The PDK used here is IHP SG13G2 with a modified .lib file: the timing, capacitance and power values were changed, while the .lef, .gds and wire RC files are unchanged. All results below are for the modified .lib, and differ from what the original PDK gives.

`src/rtl/reg_write_arbiter.sv`:
```
// Round-robin arbiter sharing one enable-loaded register between NUM_REQ
// requesters over a 4-phase req/ack handshake; all outputs are registered.
module reg_write_arbiter #(
  parameter int NUM_REQ = 4,
  parameter int WIDTH   = 8,
  parameter int IDX_W   = 2
) (
  input  logic                       clk,
  input  logic                       reset_n,
  input  logic [NUM_REQ-1:0]         req,
  input  logic [NUM_REQ*WIDTH-1:0]   data_in,
  output logic [NUM_REQ-1:0]         ack,
  output logic                       reg_en,
  output logic [WIDTH-1:0]           reg_d,
  output logic [IDX_W-1:0]           grant_id,
  output logic                       busy,
  output logic [15:0]                wr_count
);

  localparam int PAD = 1 << IDX_W;

  typedef enum logic [1:0] {
    ST_IDLE,
    ST_WRITE,
    ST_RELEASE
  } state_t;

  state_t             state_q;
  logic [IDX_W-1:0]   ptr_q;
  logic [NUM_REQ-1:0] ack_q;
  logic               reg_en_q;
  logic [WIDTH-1:0]   reg_d_q;
  logic [IDX_W-1:0]   grant_q;
  logic               busy_q;
  logic [15:0]        wr_count_q;

  logic [PAD-1:0]     req_pad;
  logic [WIDTH-1:0]   data_arr [PAD];
  logic               found_d;
  logic [IDX_W-1:0]   win_idx_d;
  logic [NUM_REQ-1:0] win_oh_d;
  logic [IDX_W-1:0]   ptr_d;
  logic [IDX_W:0]     sum_d;

  // Indices at or above NUM_REQ see a zero request and zero data, so they
  // can never win.
  genvar gi;
  generate
    for (gi = 0; gi < PAD; gi++) begin : g_pad
      if (gi < NUM_REQ) begin : g_live
        assign req_pad[gi]  = req[gi];
        assign data_arr[gi] = data_in[gi*WIDTH +: WIDTH];
      end else begin : g_dead
        assign req_pad[gi]  = 1'b0;
        assign data_arr[gi] = '0;
      end
    end
  endgenerate

  // Walk downward so the lowest offset from the pointer is the last to
  // assign and therefore wins.
  always_comb begin
    found_d   = 1'b0;
    win_idx_d = '0;
    sum_d     = '0;
    for (int k = NUM_REQ - 1; k >= 0; k--) begin
      sum_d = {1'b0, ptr_q} + (IDX_W+1)'(k);
      if (sum_d >= (IDX_W+1)'(NUM_REQ)) begin
        sum_d = sum_d - (IDX_W+1)'(NUM_REQ);
      end
      if (req_pad[sum_d[IDX_W-1:0]]) begin
        found_d   = 1'b1;
        win_idx_d = sum_d[IDX_W-1:0];
      end
    end
  end

  generate
    for (gi = 0; gi < NUM_REQ; gi++) begin : g_onehot
      assign win_oh_d[gi] = found_d && (win_idx_d == IDX_W'(gi));
    end
  endgenerate

  assign ptr_d = (grant_q == IDX_W'(NUM_REQ - 1)) ? '0 : grant_q + 1'b1;

  always_ff @(posedge clk or negedge reset_n) begin
    if (!reset_n) begin
      state_q    <= ST_IDLE;
      ptr_q      <= '0;
      ack_q      <= '0;
      reg_en_q   <= 1'b0;
      reg_d_q    <= '0;
      grant_q    <= '0;
      busy_q     <= 1'b0;
      wr_count_q <= '0;
    end else begin
      case (state_q)
        ST_IDLE: begin
          if (found_d) begin
            reg_d_q  <= data_arr[win_idx_d];
            grant_q  <= win_idx_d;
            reg_en_q <= 1'b1;
            ack_q    <= win_oh_d;
            busy_q   <= 1'b1;
            state_q  <= ST_WRITE;
          end
        end
        ST_WRITE: begin
          reg_en_q <= 1'b0;
          ack_q    <= '0;
          if (wr_count_q != 16'hFFFF) begin
            wr_count_q <= wr_count_q + 16'd1;
          end
          state_q  <= ST_RELEASE;
        end
        ST_RELEASE: begin
          // The winner holding its request stalls everyone else by design.
          if (!req_pad[grant_q]) begin
            busy_q  <= 1'b0;
            ptr_q   <= ptr_d;
            state_q <= ST_IDLE;
          end
        end
        default: begin
          reg_en_q <= 1'b0;
          ack_q    <= '0;
          busy_q   <= 1'b0;
          state_q  <= ST_IDLE;
        end
      endcase
    end
  end

  assign ack      = ack_q;
  assign reg_en   = reg_en_q;
  assign reg_d    = reg_d_q;
  assign grant_id = grant_q;
  assign busy     = busy_q;
  assign wr_count = wr_count_q;

endmodule

```
`config.mk`:
```
export PLATFORM = ihp-sg13g2
export DESIGN_NAME = reg_write_arbiter
export DESIGN_NICKNAME = d
export VERILOG_FILES = /design/src/rtl/reg_write_arbiter.sv
export SDC_FILE = /design/constraint.sdc
export NUM_CORES = 1
export LEC_CHECK = 0
export BUFFER_PORTS_ARGS = -buffer_cell sg13g2_buf_2
export CAP_MARGIN = 20
export CORE_MARGIN = 35
export CORE_UTILIZATION = 55
export CTS_CLUSTER_DIAMETER = 30
export DETAILED_ROUTE_END_ITERATION = 7
export HOLD_SLACK_MARGIN = 0.03
export LIB_FILES = /design/modified/sg13g2_stdcell_typ_1p20V_25C.lib
export PLACE_DENSITY = 0.92
export SLEW_MARGIN = 20
export SYNTH_ARGS = -nofsm -noshare
export SYNTH_HDL_FRONTEND = slang
export SYNTH_SLANG_ARGS = --single-unit
export TNS_END_PERCENT = 100
```
`constraint.sdc`:
```
create_clock -name clk -period 3.5 [get_ports clk]
set_input_delay 0.525 -clock clk [delete_from_list [all_inputs] [get_ports clk]]
set_output_delay 0.525 -clock clk [all_outputs]
set_load 0.05 [all_outputs]
```
`ihp-sg13g2_excerpts/config.mk`:
```
# Some lines of ihp-sg13g2/config.mk
# A value set with ?= is a default, which the design's own settings replace.
export DONT_USE_CELLS += \
sg13g2_lgcp_1 \
sg13g2_sighold \
sg13g2_slgcp_1 \
sg13g2_dfrbp_2
export IO_PLACER_V ?= Metal2
export IO_PLACER_H ?= Metal3
export CORE_MARGIN ?= 17.5
export PLACE_DENSITY ?= 0.65
export MIN_ROUTING_LAYER    ?= Metal2
export MAX_ROUTING_LAYER    ?= Metal5
```
`ihp-sg13g2_excerpts/tech.lef`:
```
# Some lines of ihp-sg13g2/lef/sg13g2_tech.lef
LAYER Metal1
  TYPE ROUTING ;
  DIRECTION HORIZONTAL ;
  PITCH 0.42 ;
  WIDTH 0.16 ;
END Metal1
LAYER Metal2
  TYPE ROUTING ;
  DIRECTION VERTICAL ;
  PITCH 0.48 ;
  WIDTH 0.20 ;
END Metal2
LAYER Metal3
  TYPE ROUTING ;
  DIRECTION HORIZONTAL ;
  PITCH 0.42 ;
  WIDTH 0.20 ;
END Metal3
LAYER Metal4
  TYPE ROUTING ;
  DIRECTION VERTICAL ;
  PITCH 0.48 ;
  WIDTH 0.20 ;
END Metal4
LAYER Metal5
  TYPE ROUTING ;
  DIRECTION HORIZONTAL ;
  PITCH 0.42 ;
  WIDTH 0.20 ;
END Metal5
# Some lines of ihp-sg13g2/lef/sg13g2_stdcell.lef
SITE CoreSite
  CLASS CORE ;
  SIZE 0.48 BY 3.78 ;
END CoreSite
```
`ihp-sg13g2_excerpts/setRC.tcl`:
```
# Some lines of ihp-sg13g2/setRC.tcl
# Resistance in kohm and capacitance in pF, per um of wire. Final timing uses extracted values instead.
set_layer_rc -layer Metal2 -resistance 2.53519E-03 -capacitance 1.69121E-04
set_layer_rc -layer Metal3 -resistance 1.54329E-03 -capacitance 1.82832E-04
set_layer_rc -layer Metal4 -resistance 6.31424E-04 -capacitance 1.66454E-04
set_layer_rc -layer Metal5 -resistance 6.84051E-04 -capacitance 8.57431E-05
set_wire_rc -signal -resistance 2.07259E-03 -capacitance 1.73072E-04
set_wire_rc -clock -resistance 2.48603E-03 -capacitance 1.44812E-04
```
`ihp-sg13g2_excerpts/modified/cells.lib`:
```
/* modified .lib: these are not the original PDK's values */
/* An excerpt, not the whole library; the values are the modified ones that the flow read. It holds,
   for a selection of cell families, the type with the most instances after synthesis of the first
   run. Some cells of the worst setup path after layout of the first run are included. Delay tables
   are given for some arcs of that path, cut to the rows and columns near its slews and loads. Of an
   arc's conditions, only those that set its delay on the path are kept. Further tables are
   examples, with their first few index points only. Other cells, attributes and tables are omitted.
   */
/* /design/modified/sg13g2_stdcell_typ_1p20V_25C.lib (modified) */
library (sg13g2_stdcell_typ_1p20V_25C) {
  delay_model : table_lookup;
  capacitive_load_unit (1,pf);
  leakage_power_unit : "1pW";
  time_unit : "1ns";
  voltage_unit : "1V";
  input_threshold_pct_fall : 50;
  input_threshold_pct_rise : 50;
  nom_voltage : 1.2;
  output_threshold_pct_fall : 50;
  output_threshold_pct_rise : 50;
  slew_lower_threshold_pct_fall : 20;
  slew_lower_threshold_pct_rise : 20;
  slew_upper_threshold_pct_fall : 80;
  slew_upper_threshold_pct_rise : 80;
  power_lut_template (POWER_7x7ds1) {
    variable_1 : input_transition_time;
    variable_2 : total_output_net_capacitance;
  }
  lu_table_template (TIMING_DELAY_7x7ds1) {
    variable_1 : input_net_transition;
    variable_2 : total_output_net_capacitance;
  }
  power_lut_template (passive_POWER_7x1ds1) {
    variable_1 : input_transition_time;
  }
  cell (sg13g2_a21oi_1) {
    area : 9.072;
    pin (Y) {
      direction : "output";
      function : "!((A1*A2)+B1)";
      timing () {
        related_pin : "B1";
        timing_sense : negative_unate;
        timing_type : combinational;
        when : "(A1 * !A2)";
        cell_fall (TIMING_DELAY_7x7ds1) {
          index_1 ("0.0966, 0.174");
          index_2 ("0.001, 0.0234");
          values ( \
            "0.0497748, 0.136191", \
            "0.0628759, 0.175171" \
          );
        }
      }
    }
    pin (A1) {
      direction : "input";
      capacitance : 0.00277281;
      rise_capacitance : 0.00274705;
      fall_capacitance : 0.00279857;
    }
    pin (A2) {
      direction : "input";
      capacitance : 0.00280553;
      rise_capacitance : 0.00284815;
      fall_capacitance : 0.00276291;
    }
    pin (B1) {
      direction : "input";
      capacitance : 0.00264803;
      rise_capacitance : 0.0027129;
      fall_capacitance : 0.00258317;
    }
  }
  cell (sg13g2_a221oi_1) {
    area : 14.5152;
    cell_leakage_power : 113.656;
    pin (Y) {
      direction : "output";
      function : "!((A1*A2)+(B1*B2)+C1)";
      timing () {
        related_pin : "B2";
        timing_sense : negative_unate;
        timing_type : combinational;
        when : "(A1 * !A2 * B1 * !C1)";
        cell_rise (TIMING_DELAY_7x7ds1) {
          index_1 ("0.0186, 0.0966, 0.174");
          index_2 ("0.001, 0.0234, 0.039");
          values ( \
            "0.12129, 0.346797, 0.501893", \
            "0.153982, 0.381477, 0.536949", \
            "0.177963, 0.411705, 0.567366" \
          );
        }
      }
      internal_power () {
        related_pin : "C1";
        rise_power (POWER_7x7ds1) {
          index_1 ("0.0186, 0.0966");
          index_2 ("0.001, 0.0234");
          values ( \
            "0.00443906, 0.00481125", \
            "0.00426839, 0.00452659" \
          );
        }
      }
    }
    pin (A1) {
      direction : "input";
      capacitance : 0.00272923;
      rise_capacitance : 0.00270595;
      fall_capacitance : 0.0027525;
    }
    pin (A2) {
      direction : "input";
      capacitance : 0.00276227;
      rise_capacitance : 0.0028067;
      fall_capacitance : 0.00271785;
    }
    pin (B1) {
      direction : "input";
      capacitance : 0.00269057;
      rise_capacitance : 0.00268291;
      fall_capacitance : 0.00269822;
    }
    pin (B2) {
      direction : "input";
      capacitance : 0.00277894;
      rise_capacitance : 0.00283843;
      fall_capacitance : 0.00271946;
    }
    pin (C1) {
      direction : "input";
      capacitance : 0.00262743;
      rise_capacitance : 0.0026987;
      fall_capacitance : 0.00255616;
    }
  }
  cell (sg13g2_and2_1) {
    area : 9.072;
    cell_leakage_power : 115.592;
    pin (X) {
      direction : "output";
      function : "(A*B)";
      timing () {
        related_pin : "A";
        timing_sense : positive_unate;
        timing_type : combinational;
        cell_rise (TIMING_DELAY_7x7ds1) {
          index_1 ("0.0186, 0.0966");
          index_2 ("0.001, 0.0234");
          values ( \
            "0.0676235, 0.137784", \
            "0.100457, 0.17161" \
          );
        }
      }
    }
    pin (A) {
      direction : "input";
      capacitance : 0.0020849;
      rise_capacitance : 0.00208638;
      fall_capacitance : 0.00208341;
    }
    pin (B) {
      direction : "input";
      capacitance : 0.00207962;
      rise_capacitance : 0.00212339;
      fall_capacitance : 0.00203585;
    }
  }
  cell (sg13g2_buf_2) {
    area : 9.072;
    cell_leakage_power : 245.086;
    pin (X) {
      direction : "output";
      function : "A";
      timing () {
        related_pin : "A";
        timing_sense : positive_unate;
        timing_type : combinational;
        cell_fall (TIMING_DELAY_7x7ds1) {
          index_1 ("0.0186, 0.0966");
          index_2 ("0.001, 0.0468");
          values ( \
            "0.0720363, 0.14463", \
            "0.114848, 0.188976" \
          );
        }
      }
    }
    pin (A) {
      direction : "input";
      capacitance : 0.0028288;
      rise_capacitance : 0.00287604;
      fall_capacitance : 0.00278156;
    }
  }
  cell (sg13g2_dfrbpq_1) {
    area : 48.9888;
    cell_leakage_power : 643.25;
    pin (Q) {
      direction : "output";
      function : "IQ";
      timing () {
        related_pin : "CLK";
        timing_sense : non_unate;
        timing_type : rising_edge;
        cell_rise (TIMING_DELAY_7x7ds1) {
          index_1 ("0.0186, 0.0966, 0.174");
          index_2 ("0.001, 0.0234");
          values ( \
            "0.14537, 0.206047", \
            "0.180311, 0.241523", \
            "0.204183, 0.265283" \
          );
        }
      }
    }
    pin (CLK) {
      direction : "input";
      capacitance : 0.0026312;
      rise_capacitance : 0.00282088;
      fall_capacitance : 0.00240989;
      internal_power () {
        rise_power (passive_POWER_7x1ds1) {
          index_1 ("0.0186, 0.0966");
          values ( \
            "0.012041, 0.0116199" \
          );
        }
      }
    }
    pin (D) {
      direction : "input";
      capacitance : 0.00134864;
      rise_capacitance : 0.00133905;
      fall_capacitance : 0.00135823;
    }
    pin (RESET_B) {
      direction : "input";
      capacitance : 0.00483233;
      rise_capacitance : 0.00484176;
      fall_capacitance : 0.00482446;
    }
    ff (IQ,IQN) {
      clear : "RESET_B'";
      clocked_on : "CLK";
      next_state : "D";
    }
  }
  cell (sg13g2_inv_1) {
    area : 5.4432;
    cell_leakage_power : 47.8824;
    pin (Y) {
      direction : "output";
      function : "!(A)";
    }
    pin (A) {
      direction : "input";
      capacitance : 0.00326889;
      rise_capacitance : 0.00332789;
      fall_capacitance : 0.00320991;
    }
  }
  cell (sg13g2_inv_2) {
    area : 7.2576;
    pin (Y) {
      direction : "output";
      function : "!(A)";
      timing () {
        related_pin : "A";
        timing_sense : negative_unate;
        timing_type : combinational;
        cell_fall (TIMING_DELAY_7x7ds1) {
          index_1 ("0.174, 0.3294");
          index_2 ("0.001, 0.0468");
          values ( \
            "0.0515546, 0.181428", \
            "0.0647194, 0.242251" \
          );
        }
      }
    }
    pin (A) {
      direction : "input";
      capacitance : 0.00646936;
      rise_capacitance : 0.0065851;
      fall_capacitance : 0.00635362;
    }
  }
  cell (sg13g2_mux4_1) {
    area : 38.1024;
    cell_leakage_power : 385.929;
    pin (X) {
      direction : "output";
      function : "(A0*(!S0*!S1))+(A1*(S0*!S1))+(A2*(!S0*S1))+(A3*(S0*S1))";
      timing () {
        related_pin : "A0";
        timing_sense : positive_unate;
        timing_type : combinational;
        cell_rise (TIMING_DELAY_7x7ds1) {
          index_1 ("0.0186, 0.0966, 0.174");
          index_2 ("0.001, 0.0234");
          values ( \
            "0.108619, 0.171568", \
            "0.134652, 0.197708", \
            "0.156422, 0.220227" \
          );
        }
      }
    }
    pin (A0) {
      direction : "input";
      capacitance : 0.00239286;
      rise_capacitance : 0.00243026;
      fall_capacitance : 0.00235547;
    }
    pin (A1) {
      direction : "input";
      capacitance : 0.00237338;
      rise_capacitance : 0.00240847;
      fall_capacitance : 0.00233829;
    }
    pin (A2) {
      direction : "input";
      capacitance : 0.0023917;
      rise_capacitance : 0.00242761;
      fall_capacitance : 0.0023558;
    }
    pin (A3) {
      direction : "input";
      capacitance : 0.00244482;
      rise_capacitance : 0.00247972;
      fall_capacitance : 0.00240991;
    }
    pin (S0) {
      direction : "input";
      capacitance : 0.00709395;
      rise_capacitance : 0.00845437;
      fall_capacitance : 0.00573353;
    }
    pin (S1) {
      direction : "input";
      capacitance : 0.00431552;
      rise_capacitance : 0.00436304;
      fall_capacitance : 0.00426801;
    }
  }
  cell (sg13g2_nand2_1) {
    area : 7.2576;
    cell_leakage_power : 69.8712;
    pin (Y) {
      direction : "output";
      function : "!(A*B)";
      timing () {
        related_pin : "A";
        timing_sense : negative_unate;
        timing_type : combinational;
        cell_rise (TIMING_DELAY_7x7ds1) {
          index_1 ("0.0186, 0.0966");
          index_2 ("0.001, 0.0234, 0.039");
          values ( \
            "0.0215821, 0.0825173, 0.123591", \
            "0.0415203, 0.123037, 0.165576" \
          );
        }
      }
      internal_power () {
        related_pin : "B";
        rise_power (POWER_7x7ds1) {
          index_1 ("0.0186, 0.0966, 0.174");
          index_2 ("0.001, 0.0234");
          values ( \
            "0.00141943, 0.00152679", \
            "0.00130842, 0.00142773", \
            "0.00139308, 0.00138286" \
          );
        }
      }
    }
    pin (A) {
      direction : "input";
      capacitance : 0.00274163;
      rise_capacitance : 0.00278126;
      fall_capacitance : 0.00270201;
    }
    pin (B) {
      direction : "input";
      capacitance : 0.00282921;
      rise_capacitance : 0.00294123;
      fall_capacitance : 0.00271719;
    }
  }
  cell (sg13g2_nor2_1) {
    area : 7.2576;
    cell_leakage_power : 86.2404;
    pin (Y) {
      direction : "output";
      function : "!(A+B)";
    }
    pin (A) {
      direction : "input";
      capacitance : 0.00276702;
      rise_capacitance : 0.00274108;
      fall_capacitance : 0.00279295;
    }
    pin (B) {
      direction : "input";
      capacitance : 0.00265634;
      rise_capacitance : 0.00272342;
      fall_capacitance : 0.00258926;
    }
  }
  cell (sg13g2_nor4_2) {
    area : 21.7728;
    pin (Y) {
      direction : "output";
      function : "!(A+B+C+D)";
      timing () {
        related_pin : "A";
        timing_sense : negative_unate;
        timing_type : combinational;
        cell_rise (TIMING_DELAY_7x7ds1) {
          index_1 ("0.0186, 0.0966");
          index_2 ("0.001, 0.0468");
          values ( \
            "0.146789, 0.50967", \
            "0.180391, 0.543998" \
          );
        }
      }
    }
    pin (A) {
      direction : "input";
      capacitance : 0.00524058;
      rise_capacitance : 0.00518004;
      fall_capacitance : 0.00530111;
    }
    pin (B) {
      direction : "input";
      capacitance : 0.00520262;
      rise_capacitance : 0.00518683;
      fall_capacitance : 0.00521839;
    }
    pin (C) {
      direction : "input";
      capacitance : 0.00516157;
      rise_capacitance : 0.00518714;
      fall_capacitance : 0.00513601;
    }
    pin (D) {
      direction : "input";
      capacitance : 0.00503591;
      rise_capacitance : 0.005204;
      fall_capacitance : 0.00486783;
    }
  }
  cell (sg13g2_o21ai_1) {
    area : 9.072;
    cell_leakage_power : 165.898;
    pin (Y) {
      direction : "output";
      function : "!((A1+A2)*B1)";
      timing () {
        related_pin : "B1";
        timing_sense : negative_unate;
        timing_type : combinational;
        when : "(!A1 * A2)";
        cell_rise (TIMING_DELAY_7x7ds1) {
          index_1 ("0.0186, 0.0966");
          index_2 ("0.001, 0.0234, 0.039");
          values ( \
            "0.0353853, 0.140215, 0.210804", \
            "0.0674892, 0.198796, 0.270919" \
          );
        }
      }
    }
    pin (A1) {
      direction : "input";
      capacitance : 0.00279839;
      rise_capacitance : 0.00287527;
      fall_capacitance : 0.0027215;
    }
    pin (A2) {
      direction : "input";
      capacitance : 0.0027727;
      rise_capacitance : 0.00292786;
      fall_capacitance : 0.00261754;
    }
    pin (B1) {
      direction : "input";
      capacitance : 0.00266399;
      rise_capacitance : 0.00273868;
      fall_capacitance : 0.0025893;
    }
  }
  cell (sg13g2_or2_1) {
    area : 9.072;
    cell_leakage_power : 118.342;
    pin (X) {
      direction : "output";
      function : "(A+B)";
    }
    pin (A) {
      direction : "input";
      capacitance : 0.00301187;
      rise_capacitance : 0.00300035;
      fall_capacitance : 0.00302339;
    }
    pin (B) {
      direction : "input";
      capacitance : 0.00280249;
      rise_capacitance : 0.00286573;
      fall_capacitance : 0.00273923;
    }
  }
  cell (sg13g2_or3_2) {
    area : 14.5152;
    pin (X) {
      direction : "output";
      function : "(A+B+C)";
      timing () {
        related_pin : "C";
        timing_sense : positive_unate;
        timing_type : combinational;
        cell_rise (TIMING_DELAY_7x7ds1) {
          index_1 ("0.174, 0.3294, 0.6408");
          index_2 ("0.001, 0.0468, 0.078");
          values ( \
            "0.175905, 0.27512, 0.332247", \
            "0.228046, 0.333453, 0.389742", \
            "0.300553, 0.419876, 0.47589" \
          );
        }
      }
    }
    pin (A) {
      direction : "input";
      capacitance : 0.00315454;
      rise_capacitance : 0.00316466;
      fall_capacitance : 0.00314442;
    }
    pin (B) {
      direction : "input";
      capacitance : 0.00307628;
      rise_capacitance : 0.00311872;
      fall_capacitance : 0.00303383;
    }
    pin (C) {
      direction : "input";
      capacitance : 0.00292399;
      rise_capacitance : 0.0030439;
      fall_capacitance : 0.00280407;
    }
  }
  cell (sg13g2_xnor2_1) {
    area : 14.5152;
    cell_leakage_power : 270.726;
    pin (Y) {
      direction : "output";
      function : "!(A^B)";
      timing () {
        related_pin : "A";
        timing_sense : non_unate;
        timing_type : combinational;
        cell_rise (TIMING_DELAY_7x7ds1) {
          index_1 ("0.0186, 0.0966");
          index_2 ("0.001, 0.0234, 0.039");
          values ( \
            "0.0543961, 0.186415, 0.276347", \
            "0.0819378, 0.218583, 0.308879" \
          );
        }
      }
    }
    pin (A) {
      direction : "input";
      capacitance : 0.00590288;
      rise_capacitance : 0.00593773;
      fall_capacitance : 0.00586803;
    }
    pin (B) {
      direction : "input";
      capacitance : 0.00534273;
      rise_capacitance : 0.00536509;
      fall_capacitance : 0.00532036;
    }
  }
}
```
# results with the modified .lib
Yosys cells after proc, flatten, opt, wreduce, memory -nomap -nowiden. Index checks and enable logic that the tools add are counted. W data, S select, Z words.

Add/subtract/negate cells: 9. Order comparisons: 10. Equality and inequality tests: 9. Multiplexer cells: 35. Bitwise gates (word level): 4. Reduce and logical (&&, ||, !) cells: 12.

Operators with widths (number): $mux W2 (11); $add A16 B1 Y16 const B (1); $bmux W8 S2 (1); $mux W8 (2); $ne A16 B16 Y1 const B (1); $lt A2 B3 Y1 const B (5); $ge A3 B3 Y1 const B (4); $mux W1 (11); $bmux W1 S2 (5); $reduce_and A2 Y1 (5); $eq A2 B2 Y1 const B (4); $pmux W4 S2 (1); $sub A2 B1 Y2 const B (4); $add A2 B2 Y3 const B (2); $pmux W2 S3 (1); $eq A2 B1 Y1 const B (2); $logic_and A1 B1 Y1 (4); $logic_not A2 Y1 (2); $mux W4 (1); $ne A2 B2 Y1 const B (2); $add A2 B1 Y3 const B (1); $ge A2 B3 Y1 const B (1); $not A1 Y1 (3); $not A2 Y3 (1); other kinds (4) (4).

Flip-flop bits (word level): 36. Bits of input ports: 38. Output and inout bits: 32.

Logic depth before layout (Yosys ltp). Gate-level depths: netlist of the first run.

Word-level depth: 13. Gate-level depth with buffers: 8. Depth with buffers taken out: 6.

Worst setup path after synthesis of the first run. No wires, ideal clock.

Path kind: input port to flip-flop. Start: input req[2]. End: register reg_d_q[1] (netlist: reg_d[1]). Library setup time: 0.132 ns. Data arrival time: 1.341 ns. Slack: 2.027 ns. Stages on the path: 6. Path through: nor4_2 or3_2 or3_1 buf_2 a21oi_1 a221oi_1.

Word-level cells in the longest chain between the ends: 10. Elaborated cells on any way between the ends: 21. Those cells by class: mux: 19; bitwise: 1; reduce/logical: 1.

Ends and longest elaborated chain: start, declared (RTL line 10) `input logic [NUM_REQ-1:0] req,`; $bmux W1 S2 (RTL line 71) `if (req_pad[sum_d[IDX_W-1:0]]) begin`; $mux W1 (not written as such) (RTL line 71); $mux W2 (4 in a row) (RTL line 71); $not A2 Y3 (not written as such) (RTL line 100) `reg_d_q <= data_arr[win_idx_d];`; $bmux W8 S2 (RTL line 100); $mux W8 (not written as such) (2 in a row) (RTL line 100); end signal, assigned (RTL line 100); end, declared (RTL line 32) `logic [WIDTH-1:0] reg_d_q;`.

Parallel ways exist; a longest one is shown, timed or not. The select of a mux whose other input is x is not followed. A chain may end at the register's enable or synchronous reset.

Worst setup path after layout of the first run.
Start: input req[2]. End: register reg_d_q[7] (netlist: reg_d[7]).

The elaborated chain is that of the path after synthesis.

Cells and area after synthesis of the first run, for the excerpt's cell types.
Cells by type: dfrbpq_1 (number 36, area of all instances 1763.6 um^2); nand2_1 (number 22, area of all instances 159.7 um^2); a221oi_1 (number 17, area of all instances 246.8 um^2); inv_1 (number 17, area of all instances 92.5 um^2); a21oi_1 (number 14, area of all instances 127.0 um^2); and2_1 (number 11, area of all instances 99.8 um^2); o21ai_1 (number 11, area of all instances 99.8 um^2); nor2_1 (number 11, area of all instances 79.8 um^2); xnor2_1 (number 9, area of all instances 130.6 um^2); buf_2 (number 4, area of all instances 36.3 um^2); nor4_2 (number 2, area of all instances 43.5 um^2); or2_1 (number 2, area of all instances 18.1 um^2); mux4_1 (number 1, area of all instances 38.1 um^2); or3_2 (number 1, area of all instances 14.5 um^2); inv_2 (number 1, area of all instances 7.3 um^2); other types (17) (number 36, area of all instances 391.8 um^2); total (number 195, area of all instances 3349.3 um^2).

Slew, load and delay along the final worst setup path of the first run. With extracted wires. A load is pins plus wire; the timer also models wire resistance, so a delay can differ from the table's value at that load.

Path kind: input port to flip-flop. Arrival at the input port: 0.5250 ns.

Arc by arc: buf_2 (arc A to X, edges fall to fall, input wire delay 0.0001 ns, slew at the input 0.0001 ns, fanout 5, load 0.0240 pF, cell delay 0.0979 ns); nor4_2 (arc A to Y, edges fall to rise, input wire delay 0.0003 ns, slew at the input 0.0566 ns, fanout 2, load 0.0091 pF, cell delay 0.2275 ns); or3_2 (arc C to X, edges rise to rise, input wire delay 0.0001 ns, slew at the input 0.1817 ns, fanout 5, load 0.0205 pF, cell delay 0.2207 ns); buf_1 (arc A to X, edges rise to rise, input wire delay 0.0001 ns, slew at the input 0.0755 ns, fanout 8, load 0.0406 pF, cell delay 0.2217 ns); inv_2 (arc A to Y, edges rise to fall, input wire delay 0.0003 ns, slew at the input 0.2010 ns, fanout 3, load 0.0081 pF, cell delay 0.0751 ns); o21ai_1 (arc B1 to Y, edges fall to rise, input wire delay 0.0000 ns, slew at the input 0.0538 ns, fanout 5, load 0.0228 pF, cell delay 0.1636 ns); buf_1 (arc A to X, edges rise to rise, input wire delay 0.0001 ns, slew at the input 0.3422 ns, fanout 6, load 0.0261 pF, cell delay 0.2500 ns); a21oi_1 (arc B1 to Y, edges rise to fall, input wire delay 0.0005 ns, slew at the input 0.1349 ns, fanout 1, load 0.0045 pF, cell delay 0.0716 ns); a221oi_1 (arc B2 to Y, edges fall to rise, input wire delay 0.0001 ns, slew at the input 0.0649 ns, fanout 1, load 0.0034 pF, cell delay 0.1645 ns).

Data arrival time: 2.0194 ns. Required time: 3.6332 ns. Slack: 1.6138 ns.

# results with the modified .lib
==> reports/qor.yml, run 1 <==
floorplan:
  die_h_um: 148.0
  io_pins: 70
  initial_core_util_pct: 59.97
  core_sq_um: 5585
  n_tap_cell: 0
  design.die.area_sq_um: 21910
  rows: 19
  die_w_um: 148.0
setup_path:
  start_kind: "primary input"
  cp_top_family: "buffers and inverters"
  endpoint_kind: "flip-flop"
  cp_slowest_cell: "buf_1"
  critPathMostFrequentCell: "buf_1"
  rrSetupSlack_ns: 1.93
  cp_cell_sequence: "buf_2 -> nor4_2 -> or3_2 -> buf_1 -> inv_2 -> o21ai_1 -> buf_1 -> a21oi_1 -> a221oi_1"
  path_max_fanout: 8
  cpPeakStageDelay_ns: 0.25
  arrival_ns: 2.02
  required_ns: 3.63
  critPathBufInv: 4
  crit_type: "in2reg"
synth:
  yosysWarnings: 1
  muxShareOfSynthArea_pct: 1.138
  synth_cells: 195
  synth_compound_area_share_pct: 15.55
  synth.net_count: 233
  synth_comb_area_leader: "simple AND/OR/NAND/NOR gates"
  ys_ff_latch: 36
  ys_seq_area_share_pct: 52.66
  synth-simple-area-share_pct: 20.96
  synthXorXnorAreaFrac_pct: 4.767
  syn_area_sq_um: 3349
  avgSynthCellArea_sq_um: 17.18
  ys_types: 32
worst_hold_path:
  min_path_type: "reg2reg"
route:
  vias: 1706
  ant_nets: 0
  drc: 0
  drt_pass1_iterations: 4
  wl_um: 8387
  drt-initial-drc-count: 107
  routedWlPerCell_um: 29.85
  drt-vias-per-instance: 6.071
timing:
  fin_ws_ns: 1.614
  tightest_slew_ns: 0.3478
  fanout_violations: 0
  finalCritPeriodShare_pct: 53.89
  whs_ns: 0.2850
  setup_viol: 0
  fin_tns_setup_ns: 0
  fmax_mhz: 530.2
  max_slew_margin_pct: 86.13
  drv_slew: 0
  clock_skew_ns: 0.003072
  rsz0062_at_grt: "no"
  fin_crit_ns: 1.886
  hold_viol: 0
global_route:
  grt_usage_pct: 5.054
  grt_first_pass_wirelength_um: 12030
  grt_pass1_vias: 1661
  grt_max_degree: 9
  antenna_found_initial: 0
  grt_remaining_overflow: 0
placement:
  dp_hpwl_um: 6943
  io_buffer_count: 69
  pre_cts_ws_ns: 1.381
  gp_congestion: 0.5856
cts:
  cts_hold_buf: 0
  cts_htree_levels: 3
  cts_made_buffers: 9
  clock_latency_ns: 0.27
  clkSinkCount: 36
  root_buffer: "buf_4"
  cts_setup_buffers: 0
  cts_buffer_depth: 2
  cts_resized: 0
  path_clk_slew_ns: 0.05
  cts_tree: "done"
finish:
  area_growth_pct: 24.32
  fin_util_pct: 74.56
  antenna_cells: 0
  layout.nets: 317
  final_layout_size_suffix_gt1_share_pct: 32.38
status:
  status: "completed"
flow_run:
  maxCapViolations: 0
power:
  power_leakage_uw: 0.1250
  power_per_cell_area_nw_per_um2: 398.6
  peakVddDrop_mv: 3.843
area by class of cell:
| type | count | area [sq um] |
|---|---|---|
| timing repair buffer | 81 | 713.1 |
| sequential | 36 | 1764 |
| inverter | 18 | 99.79 |
| fill | 261 | 1421 |
| multi-input combinational | 133 | 1421 |
| clock buffer | 13 | 166.9 |
synthesized netlist by cell type, drive strengths merged:
cell type	count	area, sq um
nand2b	3	27.22
dfrbpq	36	1764
nand3b	1	12.70
nor4	3	54.43
or2	3	29.03
and2	11	99.79
nand4	4	43.55
inv	18	99.79
a21o	2	25.40
a221oi	17	246.8
o21ai	11	99.79
and3	2	25.40
nor2	11	79.83
nor2b	4	39.92
xor2	2	29.03
or3	2	27.22
buf	8	65.32
and4	1	16.33
nand3	5	45.36
a21oi	14	127.0
mux4	1	38.10
a22oi	2	21.70
nor3	3	41.73
xnor2	9	130.6
nand2	22	159.7
sequential cells by signal (all words and copies together) (netlist names):
register,cells
reg_d,8
busy,1
wr_count,16
ack,4
grant_id,2
ptr_q,2
reg_en,1
state_q,2
worst paths after layout:
kind,startpoint,endpoint,cells after the start
worst max-delay path,req[2],reg_d[7]$_DFFE_PN0P_,9
worst min-delay path,wr_count[10]$_DFFE_PN0P_,wr_count[10]$_DFFE_PN0P_,1
worst max register to register,state_q[0]$_DFFE_PN0P_,reg_d[7]$_DFFE_PN0P_,6
worst min register to register,wr_count[10]$_DFFE_PN0P_,wr_count[10]$_DFFE_PN0P_,1
max in group asynchronous,reset_n,wr_count[3]$_DFFE_PN0P_,3
min in group asynchronous,reset_n,reg_d[7]$_DFFE_PN0P_,1
cell usage in the layout (no fill, tap or decap):
master	Yosys	final
nor2b_2	1	1
or3_2	1	1
buf_2	4	73
nor3_2	2	2
nand2b_1	3	3
dfrbpq_1	36	36
nand2_1	22	22
o21ai_1	11	11
xnor2_1	9	9
inv_2	1	1
nand3b_1	1	1
nor4_2	2	2
a221oi_1	17	17
or2_2	1	1
nand4_1	4	4
nor4_1	1	1
a21oi_1	14	14
buf_4	0	9
nand3_1	5	5
nor3_1	1	1
a22oi_1	2	2
nor2b_1	3	3
buf_1	4	12
and2_1	11	11
or3_1	1	1
and4_2	1	1
nor2_1	11	11
or2_1	2	2
a21o_1	2	2
and3_1	2	2
xor2_1	2	2
mux4_1	1	1
inv_1	17	17
cell families (layout without fill, tap and decap cells):
| family | Yosys count | count (layout) |
|---|---|---|
| buffers and inverters | 26 | 112 |
| AO/OA/AOI/OAI | 46 | 46 |
| multiplexers | 1 | 1 |
| XOR/XNOR | 11 | 11 |
| flip-flops | 36 | 36 |
| AND/OR/NAND/NOR | 75 | 75 |
per-layer routing:
layer / GRT usage (%) / up-vias / wire [um] / part of all wire [%]
Metal5: 0 / - / 4 / 0.048
Metal3: 8.798 / 67 / 4079 / 49
Metal2: 11.65 / 754 / 4005 / 48
Metal1: - / 883 / - / -
Metal4: 0.04038 / 2 / 297 / 3.5
through the flow:
step	instances	power (uW)	cell area, sq um
after floorplan	195	1303	3349
after global placement	268	1470	3997
after detailed placement	268	1485	3997
after CTS	281	1674	4164
after global routing	281	1741	4164
final	281	1660	4164
where the power goes:
group,switching [uW],internal (uW),total [uW]
clock network,90.5,96.9,187
registers,79.0,820,899
logic,390,183,573
total,560,1100,1660
Power figures use the tool's default switching activity.
==> inputs of run 2 (changes only) <==
Settings changed: ABC_AREA set to 1, CORE_UTILIZATION 55 to 48, PLACE_DENSITY 0.92 to 0.83.
Clock period 3.5 ns to 1.6 ns, I/O delays scaled along.
# results with the modified .lib
==> reports/qor.yml, run 2 <==
synth:
  ys_ff_latch: 36  # unchanged
  avgSynthCellArea_sq_um: 13.41  # was 17.18 sq um
  synth-main-ff-cell: "dfrbpq_1"  # unchanged
  yosys-top-cells-area: "dfrbpq_1 45%, nand2_1 18%, nand3_1 11%"  # was dfrbpq_1 53%, a221oi_1 7.4%, nand2_1 4.8%
  yosysWarnings: 1  # unchanged
  synth_cells: 290  # was 195
  synth.most_common_cell: "nand2_1"  # was dfrbpq_1
  syn_area_sq_um: 3888  # was 3349 sq um
  ys_seq_area_share_pct: 45.36  # was 52.66%
  synth_common_cells: "99 x nand2_1, 48 x nand3_1, 36 x dfrbpq_1, 26 x inv_1, 13 x o21ai_1"  # was 36 x dfrbpq_1, 22 x nand2_1, 17 x a221oi_1, 17 x inv_1, 14 x a21oi_1
  synth.net_count: 328  # was 233
  ys_types: 19  # was 32
  synth_area_leader_cell: "dfrbpq_1"  # unchanged
  synth_top_area_share_pct: 45.36  # was 52.66%
timing:
  fmax_mhz: 614.2
  fin_ws_ns: -0.02808  # was 1.614 ns
  tightest_slew_ns: 0.2469  # was 0.3478 ns
  drv_slew: 0  # unchanged
  hold_viol: 0  # unchanged
  fin_tns_setup_ns: -0.02808  # was 0 ns
  fin_crit_ns: 1.628
  fanout_violations: 0  # unchanged
  max_slew_margin_pct: 90.15  # was 86.13%
  clock_skew_ns: 0.007535  # was 0.003072 ns
  setup_viol: 1  # was 0
  finalCritPeriodShare_pct: 101.8
  rsz0062_at_grt: "yes"  # was no
global_route:
  grt_first_pass_wirelength_um: 14490  # was 12,030 um
  antenna_found_initial: 0  # unchanged
  grt_remaining_overflow: 0  # unchanged
  grt_usage_pct: 5.092  # was 5.054%
  grt_pass1_vias: 2127  # was 1,661
  grt_max_degree: 9  # unchanged
floorplan:
  die_h_um: 160  # was 148.0 um
  n_tap_cell: 0  # unchanged
  rows: 23  # was 19
  die_w_um: 160  # was 148.0 um
  io_pins: 70  # unchanged
  core_sq_um: 7804  # was 5585 sq um
  initial_core_util_pct: 49.83  # was 59.97%
  design.die.area_sq_um: 25600  # was 21,910 sq um
finish:
  fin_util_pct: 67.75  # was 74.56%
  regArea_sq_um: 1773  # was 1764 sq um
  antenna_cells: 0  # unchanged
  final_layout_size_suffix_gt1_share_pct: 31.59  # was 32.38%
  final.fill_count: 402  # was 261
  largest_register_ffs: 16  # unchanged
  final_common_cell: "nand2_1"  # was buf_2
  layout.nets: 454  # was 317
  mostFrequentLayoutCells: "84 x nand2_1, 76 x buf_2, 48 x nand3_1"  # was 73 x buf_2, 36 x dfrbpq_1, 22 x nand2_1
  multi_input_area_sq_um: 1976  # was 1421 sq um
  area_growth_pct: 35.98  # was 24.32%
route:
  vias: 2276  # was 1,706
  drt-vias-per-instance: 5.406  # was 6.071
  wl_um: 10060  # was 8387 um
  drt_pass1_iterations: 4  # unchanged
  drt-initial-drc-count: 237  # was 107
  routedWlPerCell_um: 23.89  # was 29.85 um
  ant_nets: 0  # unchanged
  drc: 0  # unchanged
cts:
  cts_hold_buf: 0  # unchanged
  clock_latency_ns: 0.28  # was 0.27 ns
  cts_htree_levels: 3  # unchanged
  cts_made_buffers: 9  # unchanged
  cts_buffer_depth: 2  # unchanged
  cts_tree: "done"  # unchanged
  clkSinkCount: 36  # unchanged
  root_buffer: "buf_4"  # unchanged
  path_clk_slew_ns: 0.05  # about the same
placement:
  dp_hpwl_um: 7948  # was 6943 um
  io_buffer_count: 69  # unchanged
  gp_congestion: 0.5207  # was 0.5856
power:
  power_leakage_uw: 0.2086  # was 0.1250 uW
  power_per_cell_area_nw_per_um2: 949.0  # was 398.6 nW/um^2
  peakVddDrop_mv: 10.78  # was 3.843 mV
setup_path:
  start_kind: "flip-flop"  # was primary input
  path_max_fanout: 3  # was 8
  worstReg2RegStart: "wr_count[0]$_DFFE_PN0P_"  # was state_q[0]$_DFFE_PN0P_
  endpoint_kind: "flip-flop"  # unchanged
  required_ns: 1.77  # was 3.63 ns
  crit_type: "reg2reg"  # was in2reg
  arrival_ns: 1.80  # was 2.02 ns
  crit_start: "wr_count[0]$_DFFE_PN0P_"  # was req[2]
flow_run:
  maxCapViolations: 0  # unchanged
worst_hold_path:
  min_path_type: "in2async"  # was reg2reg
status:
  violations: "setup timing"
  status: "finished, violations left"  # was completed
-- run 2: changes by cell type after synthesis, moves of 8 or more --
cell,before,now
inv_1,17,26
a221oi_1,17,0
nand3_1,5,48
a21oi_1,14,5
nand2_1,22,99
and2_1,11,3
-- run 2: cells by family (layout without fill, tap and decap cells) --
group	after synthesis	count (layout)	synth area share, %
xor gates and xnor gates	15	15	5.600
and+or+nand+nor	182	182	38.03
buffers and inverters	36	167	5.833
AOI/OAI and AO/OA	21	21	5.180
DFF	36	36	45.36
-- run 2: per-layer routing --
layer | up-vias | track usage [%] | routed length (um)
Metal3 | 69 | 6.801 | 3634
Metal2 | 988 | 14.37 | 5992
Metal1 | 1215 | - | -
Metal4 | 4 | 0 | 423
Metal5 | - | 0 | 8
-- run 2: worst paths after layout --
path / to / slack, ns / cells past startpoint
max in group asynchronous: wr_count[4]$_DFFE_PN0P_ / 1.06 / 2
worst max-delay path: wr_count[10]$_DFFE_PN0P_ / -0.03 / 14
worst min register to register: reg_d[0]$_DFFE_PN0P_ / 0.28 / 2
worst max register to register: wr_count[10]$_DFFE_PN0P_ / -0.03 / 14
min in group clk: reg_d[0]$_DFFE_PN0P_ / 0.28 / 2
worst min-delay path: reg_d[5]$_DFFE_PN0P_ / 0.21 / 1
-- run 2: power breakdown --
part	switching [uW]	total (uW)	internal, uW
combinational	1670	2640	970
clock	214	444	230
sequential	138	1940	1800
total	2020	5020	3000
-- run 2: repair_timing --
| item | CTS | global route |
|---|---|---|
| pin swaps | 1 | 9 |
| setup buffers | 2 | 17 |
| setup endpoints to repair | 18 | 31 |
| resized for setup | 6 | 37 |
-- run 2: critical path, cell delays in order (launching register included) --
cell and delay [ns]:
dfrbpq_2 0.18, nand3_1 0.11, nor2b_2 0.09, nand4_1 0.14
nor2b_2 0.11, buf_1 0.11, buf_1 0.09, buf_1 0.08
buf_1 0.08, buf_1 0.08, buf_1 0.12, nand3_1 0.10
xnor2_1 0.10, nand2_1 0.08, nand2_1 0.04
-- run 2: cell type report --
cell class / instances / share of cell area [%]
inverter: 26 / 2.848
timing repair buffer: 125 / 22.68
multi-input combinational: 218 / 37.37
clock buffer: 16 / 3.569
sequential: 36 / 33.53
-- run 2: through the flow --
stage          instances  setup slack, ns  hold WS (ns)  cell area, sq um  total power, uW
2_1_floorplan        290         -0.07296        0.2908              3896             3415
3_3_place_gp         388          0.04825        0.2614              4772             4152
3_5_place_dp         388         -0.08337        0.2645              4772             4216
4_1_cts              406         0.002755        0.2024              4997             4692
5_1_grt              421          -0.1741        0.1881              5287             5353
6_report             421         -0.02808        0.2098              5287             5018
==> inputs of run 3 (changes only) <==
Settings changed: CTS_BUF_LIST set to sg13g2_buf_4 sg13g2_buf_8 sg13g2_buf_16, REMOVE_ABC_BUFFERS set to 1.
# results with the modified .lib
==> reports/qor.yml, run 3 (synthesis results as in run 2) <==
global_route:
  grt_max_degree: 9  # unchanged
  grt_pass1_vias: 2205  # was 2,127
  antenna_found_initial: 0  # unchanged
  grt_remaining_overflow: 0  # unchanged
  grt_first_pass_wirelength_um: 14540  # was 14,490 um
  grt_usage_pct: 5.020  # was 5.092%
route:
  drc: 0  # unchanged
  drt-initial-drc-count: 205  # was 237
  drt_pass1_iterations: 4  # unchanged
  wl_um: 10060  # unchanged
  drt-vias-per-instance: 5.420  # was 5.406
  vias: 2244  # was 2,276
  routedWlPerCell_um: 24.29  # was 23.89 um
  wl_metal2_um: 5492  # was 5992 um
  ant_nets: 0  # unchanged
  metal3WireLength_um: 4047  # was 3634 um
  wl_metal4_um: 518  # was 423 um
cts:
  root_buffer: "buf_4"  # unchanged
  cts_hold_buf: 0  # unchanged
  clock_latency_ns: 0.27  # was 0.28 ns
  cts_buffer_depth: 2  # unchanged
  cts_made_buffers: 9  # unchanged
  clkSinkCount: 36  # unchanged
  path_clk_slew_ns: 0.05  # about the same
  cts_tree: "done"  # unchanged
  cts_htree_levels: 3  # unchanged
finish:
  fin_util_pct: 67.89  # was 67.75%
  area_growth_pct: 36.26  # was 35.98%
  layout.nets: 450  # was 454
  final_area_sq_um: 5298  # was 5287 sq um
  post_layout_nonfiller_instances: 414  # was 421
  final_common_cell: "nand2_1"  # unchanged
  final_layout_size_suffix_gt1_share_pct: 33.09  # was 31.59%
  mostFrequentLayoutCells: "77 x nand2_1, 73 x buf_2, 48 x nand3_1"  # was 84 x nand2_1, 76 x buf_2, 48 x nand3_1
  final.fill_count: 375  # was 402
  antenna_cells: 0  # unchanged
  largest_register_ffs: 16  # unchanged
placement:
  dp_cells: 390  # was 388
  gp_congestion: 0.5227  # was 0.5207
  io_buffer_count: 69  # unchanged
  dp_hpwl_um: 7814  # was 7948 um
  placedInstanceArea_sq_um: 4814  # was 4772 sq um
floorplan:
  initial_core_util_pct: 49.83  # unchanged
  rows: 23  # unchanged
  n_tap_cell: 0  # unchanged
  core_sq_um: 7804  # unchanged
  die_h_um: 160  # unchanged
  design.die.area_sq_um: 25600  # unchanged
  io_pins: 70  # unchanged
  die_w_um: 160  # unchanged
setup_path:
  rrSetupSlack_ns: 0.01  # was -0.03 ns
  critPathBufInv: 1  # was 6
  required_ns: 1.77  # about the same
  crit_type: "reg2reg"  # unchanged
  start_kind: "flip-flop"  # unchanged
  cp_top_family: "simple AND/OR/NAND/NOR gates"  # unchanged
  cp_slowest_cell: "dfrbpq_2"  # unchanged
  worstReg2RegStart: "wr_count[2]$_DFFE_PN0P_"  # was wr_count[0]$_DFFE_PN0P_
  r2r_cells: 12  # was 14
  reg2reg_to: "wr_count[8]$_DFFE_PN0P_"  # was wr_count[10]$_DFFE_PN0P_
  path_max_fanout: 7  # was 3
  cpPeakStageDelay_ns: 0.18  # about the same
  endpoint_kind: "flip-flop"  # unchanged
  cp_cell_sequence: "nand3_1 -> nor2b_2 -> nand4_1 -> nor2b_2 -> nand4_1 -> nor2b_2 -> nand4_1 -> nand2_2 -> nand2_2 -> buf_4 -> nand2_1 -> nand2_1"  # was nand3_1 -> nor2b_2 -> nand4_1 -> nor2b_2 -> buf_1 -> buf_1 -> buf_1 -> buf_1 -> buf_1 -> buf_1 -> nand3_1 -> xnor2_1 -> nand2_1 -> nand2_1
  arrival_ns: 1.75  # was 1.80 ns
timing:
  fanout_violations: 0  # unchanged
  max_slew_margin_pct: 89.67  # was 90.15%
  rsz0062_at_grt: "yes"  # unchanged
  whs_ns: 0.2194  # was 0.2098 ns
  fin_crit_ns: 1.586  # was 1.628 ns
  finalCritPeriodShare_pct: 99.10  # was 101.8%
  hold_viol: 0  # unchanged
  setup_viol: 0  # was 1
  fmax_mhz: 630.7  # was 614.2 MHz
  tightest_slew_ns: 0.2589  # was 0.2469 ns
  drv_slew: 0  # unchanged
  clock_skew_ns: 0.002858  # was 0.007535 ns
power:
  power_leakage_uw: 0.2135  # was 0.2086 uW
  power_per_cell_area_nw_per_um2: 975.2  # was 949.0 nW/um^2
  peakVddDrop_mv: 25.69  # was 10.78 mV
worst_hold_path:
  min_path_type: "in2async"  # unchanged
flow_run:
  maxCapViolations: 0  # unchanged
status:
  status: "completed"  # was finished, violations left
## run 3: cell types whose count changed in the layout (fill, tap and decap cells not counted), moves of 4 or more
cell     delta
inv_1       +4
buf_1      -12
nand2_1     -7
nand2_2     +7
## run 3: timing repair
action | in CTS | in global routing
setup buffers | 0 | 12
hold endpoints to repair | 0 | 0
endpoints found under the setup margin | 10 | 31
pin swaps | 0 | 9
gates resized for setup | 3 | 52
## run 3: metal layers
metal	global-route usage [%]	part of all wire [%]	vias to the layer above
Metal1	-	-	1203
Metal2	13.09	55	968
Metal3	7.556	40	73
Metal4	0	5.2	0
Metal5	0	0	-
## run 3: worst max path at each step
stage,slack [ns],startpoint,depth (start not counted),end
finish,0.01,wr_count[2]$_DFFE_PN0P_,12,wr_count[8]$_DFFE_PN0P_
floorplan,-0.22,wr_count[0]$_DFFE_PN0P_,11,wr_count[0]$_DFFE_PN0P_
global placement,-0.02,req[0],16,reg_d[7]$_DFFE_PN0P_
CTS,0.02,ptr_q[0]$_DFFE_PN0P_,12,ack[3]$_DFFE_PN0P_
global route,-0.14,wr_count[2]$_DFFE_PN0P_,12,wr_count[12]$_DFFE_PN0P_
detailed placement,-0.06,req[2],13,reg_d[2]$_DFFE_PN0P_
## run 3: where the power goes
group	internal [uW]	switching [uW]
registers	1790	131
clock network	178	209
logic	1110	1750
## run 3: stage by stage
stage / setup slack [ns] / power (uW) / setup TNS, ns
global route: -0.1357 / 5518 / -2.806
finish: 0.01440 / 5167 / 0
CTS: 0.01786 / 4689 / 0
detailed placement: -0.06433 / 4297 / -0.4441
floorplan: -0.2159 / 3323 / -3.978
global placement: -0.02277 / 4215 / -0.1207
## run 3: layout make-up
class | instances | area (sq um) | share of cell area, %
Timing Repair Buffer | 121 | 1228 | 23.18
Clock buffer | 9 | 130.6 | 2.466
Multi-Input combinational cell | 218 | 1999 | 37.74
Inverter | 26 | 150.6 | 2.842
Sequential cell | 36 | 1767 | 33.36
Clock inverter | 4 | 21.77 | 0.4110
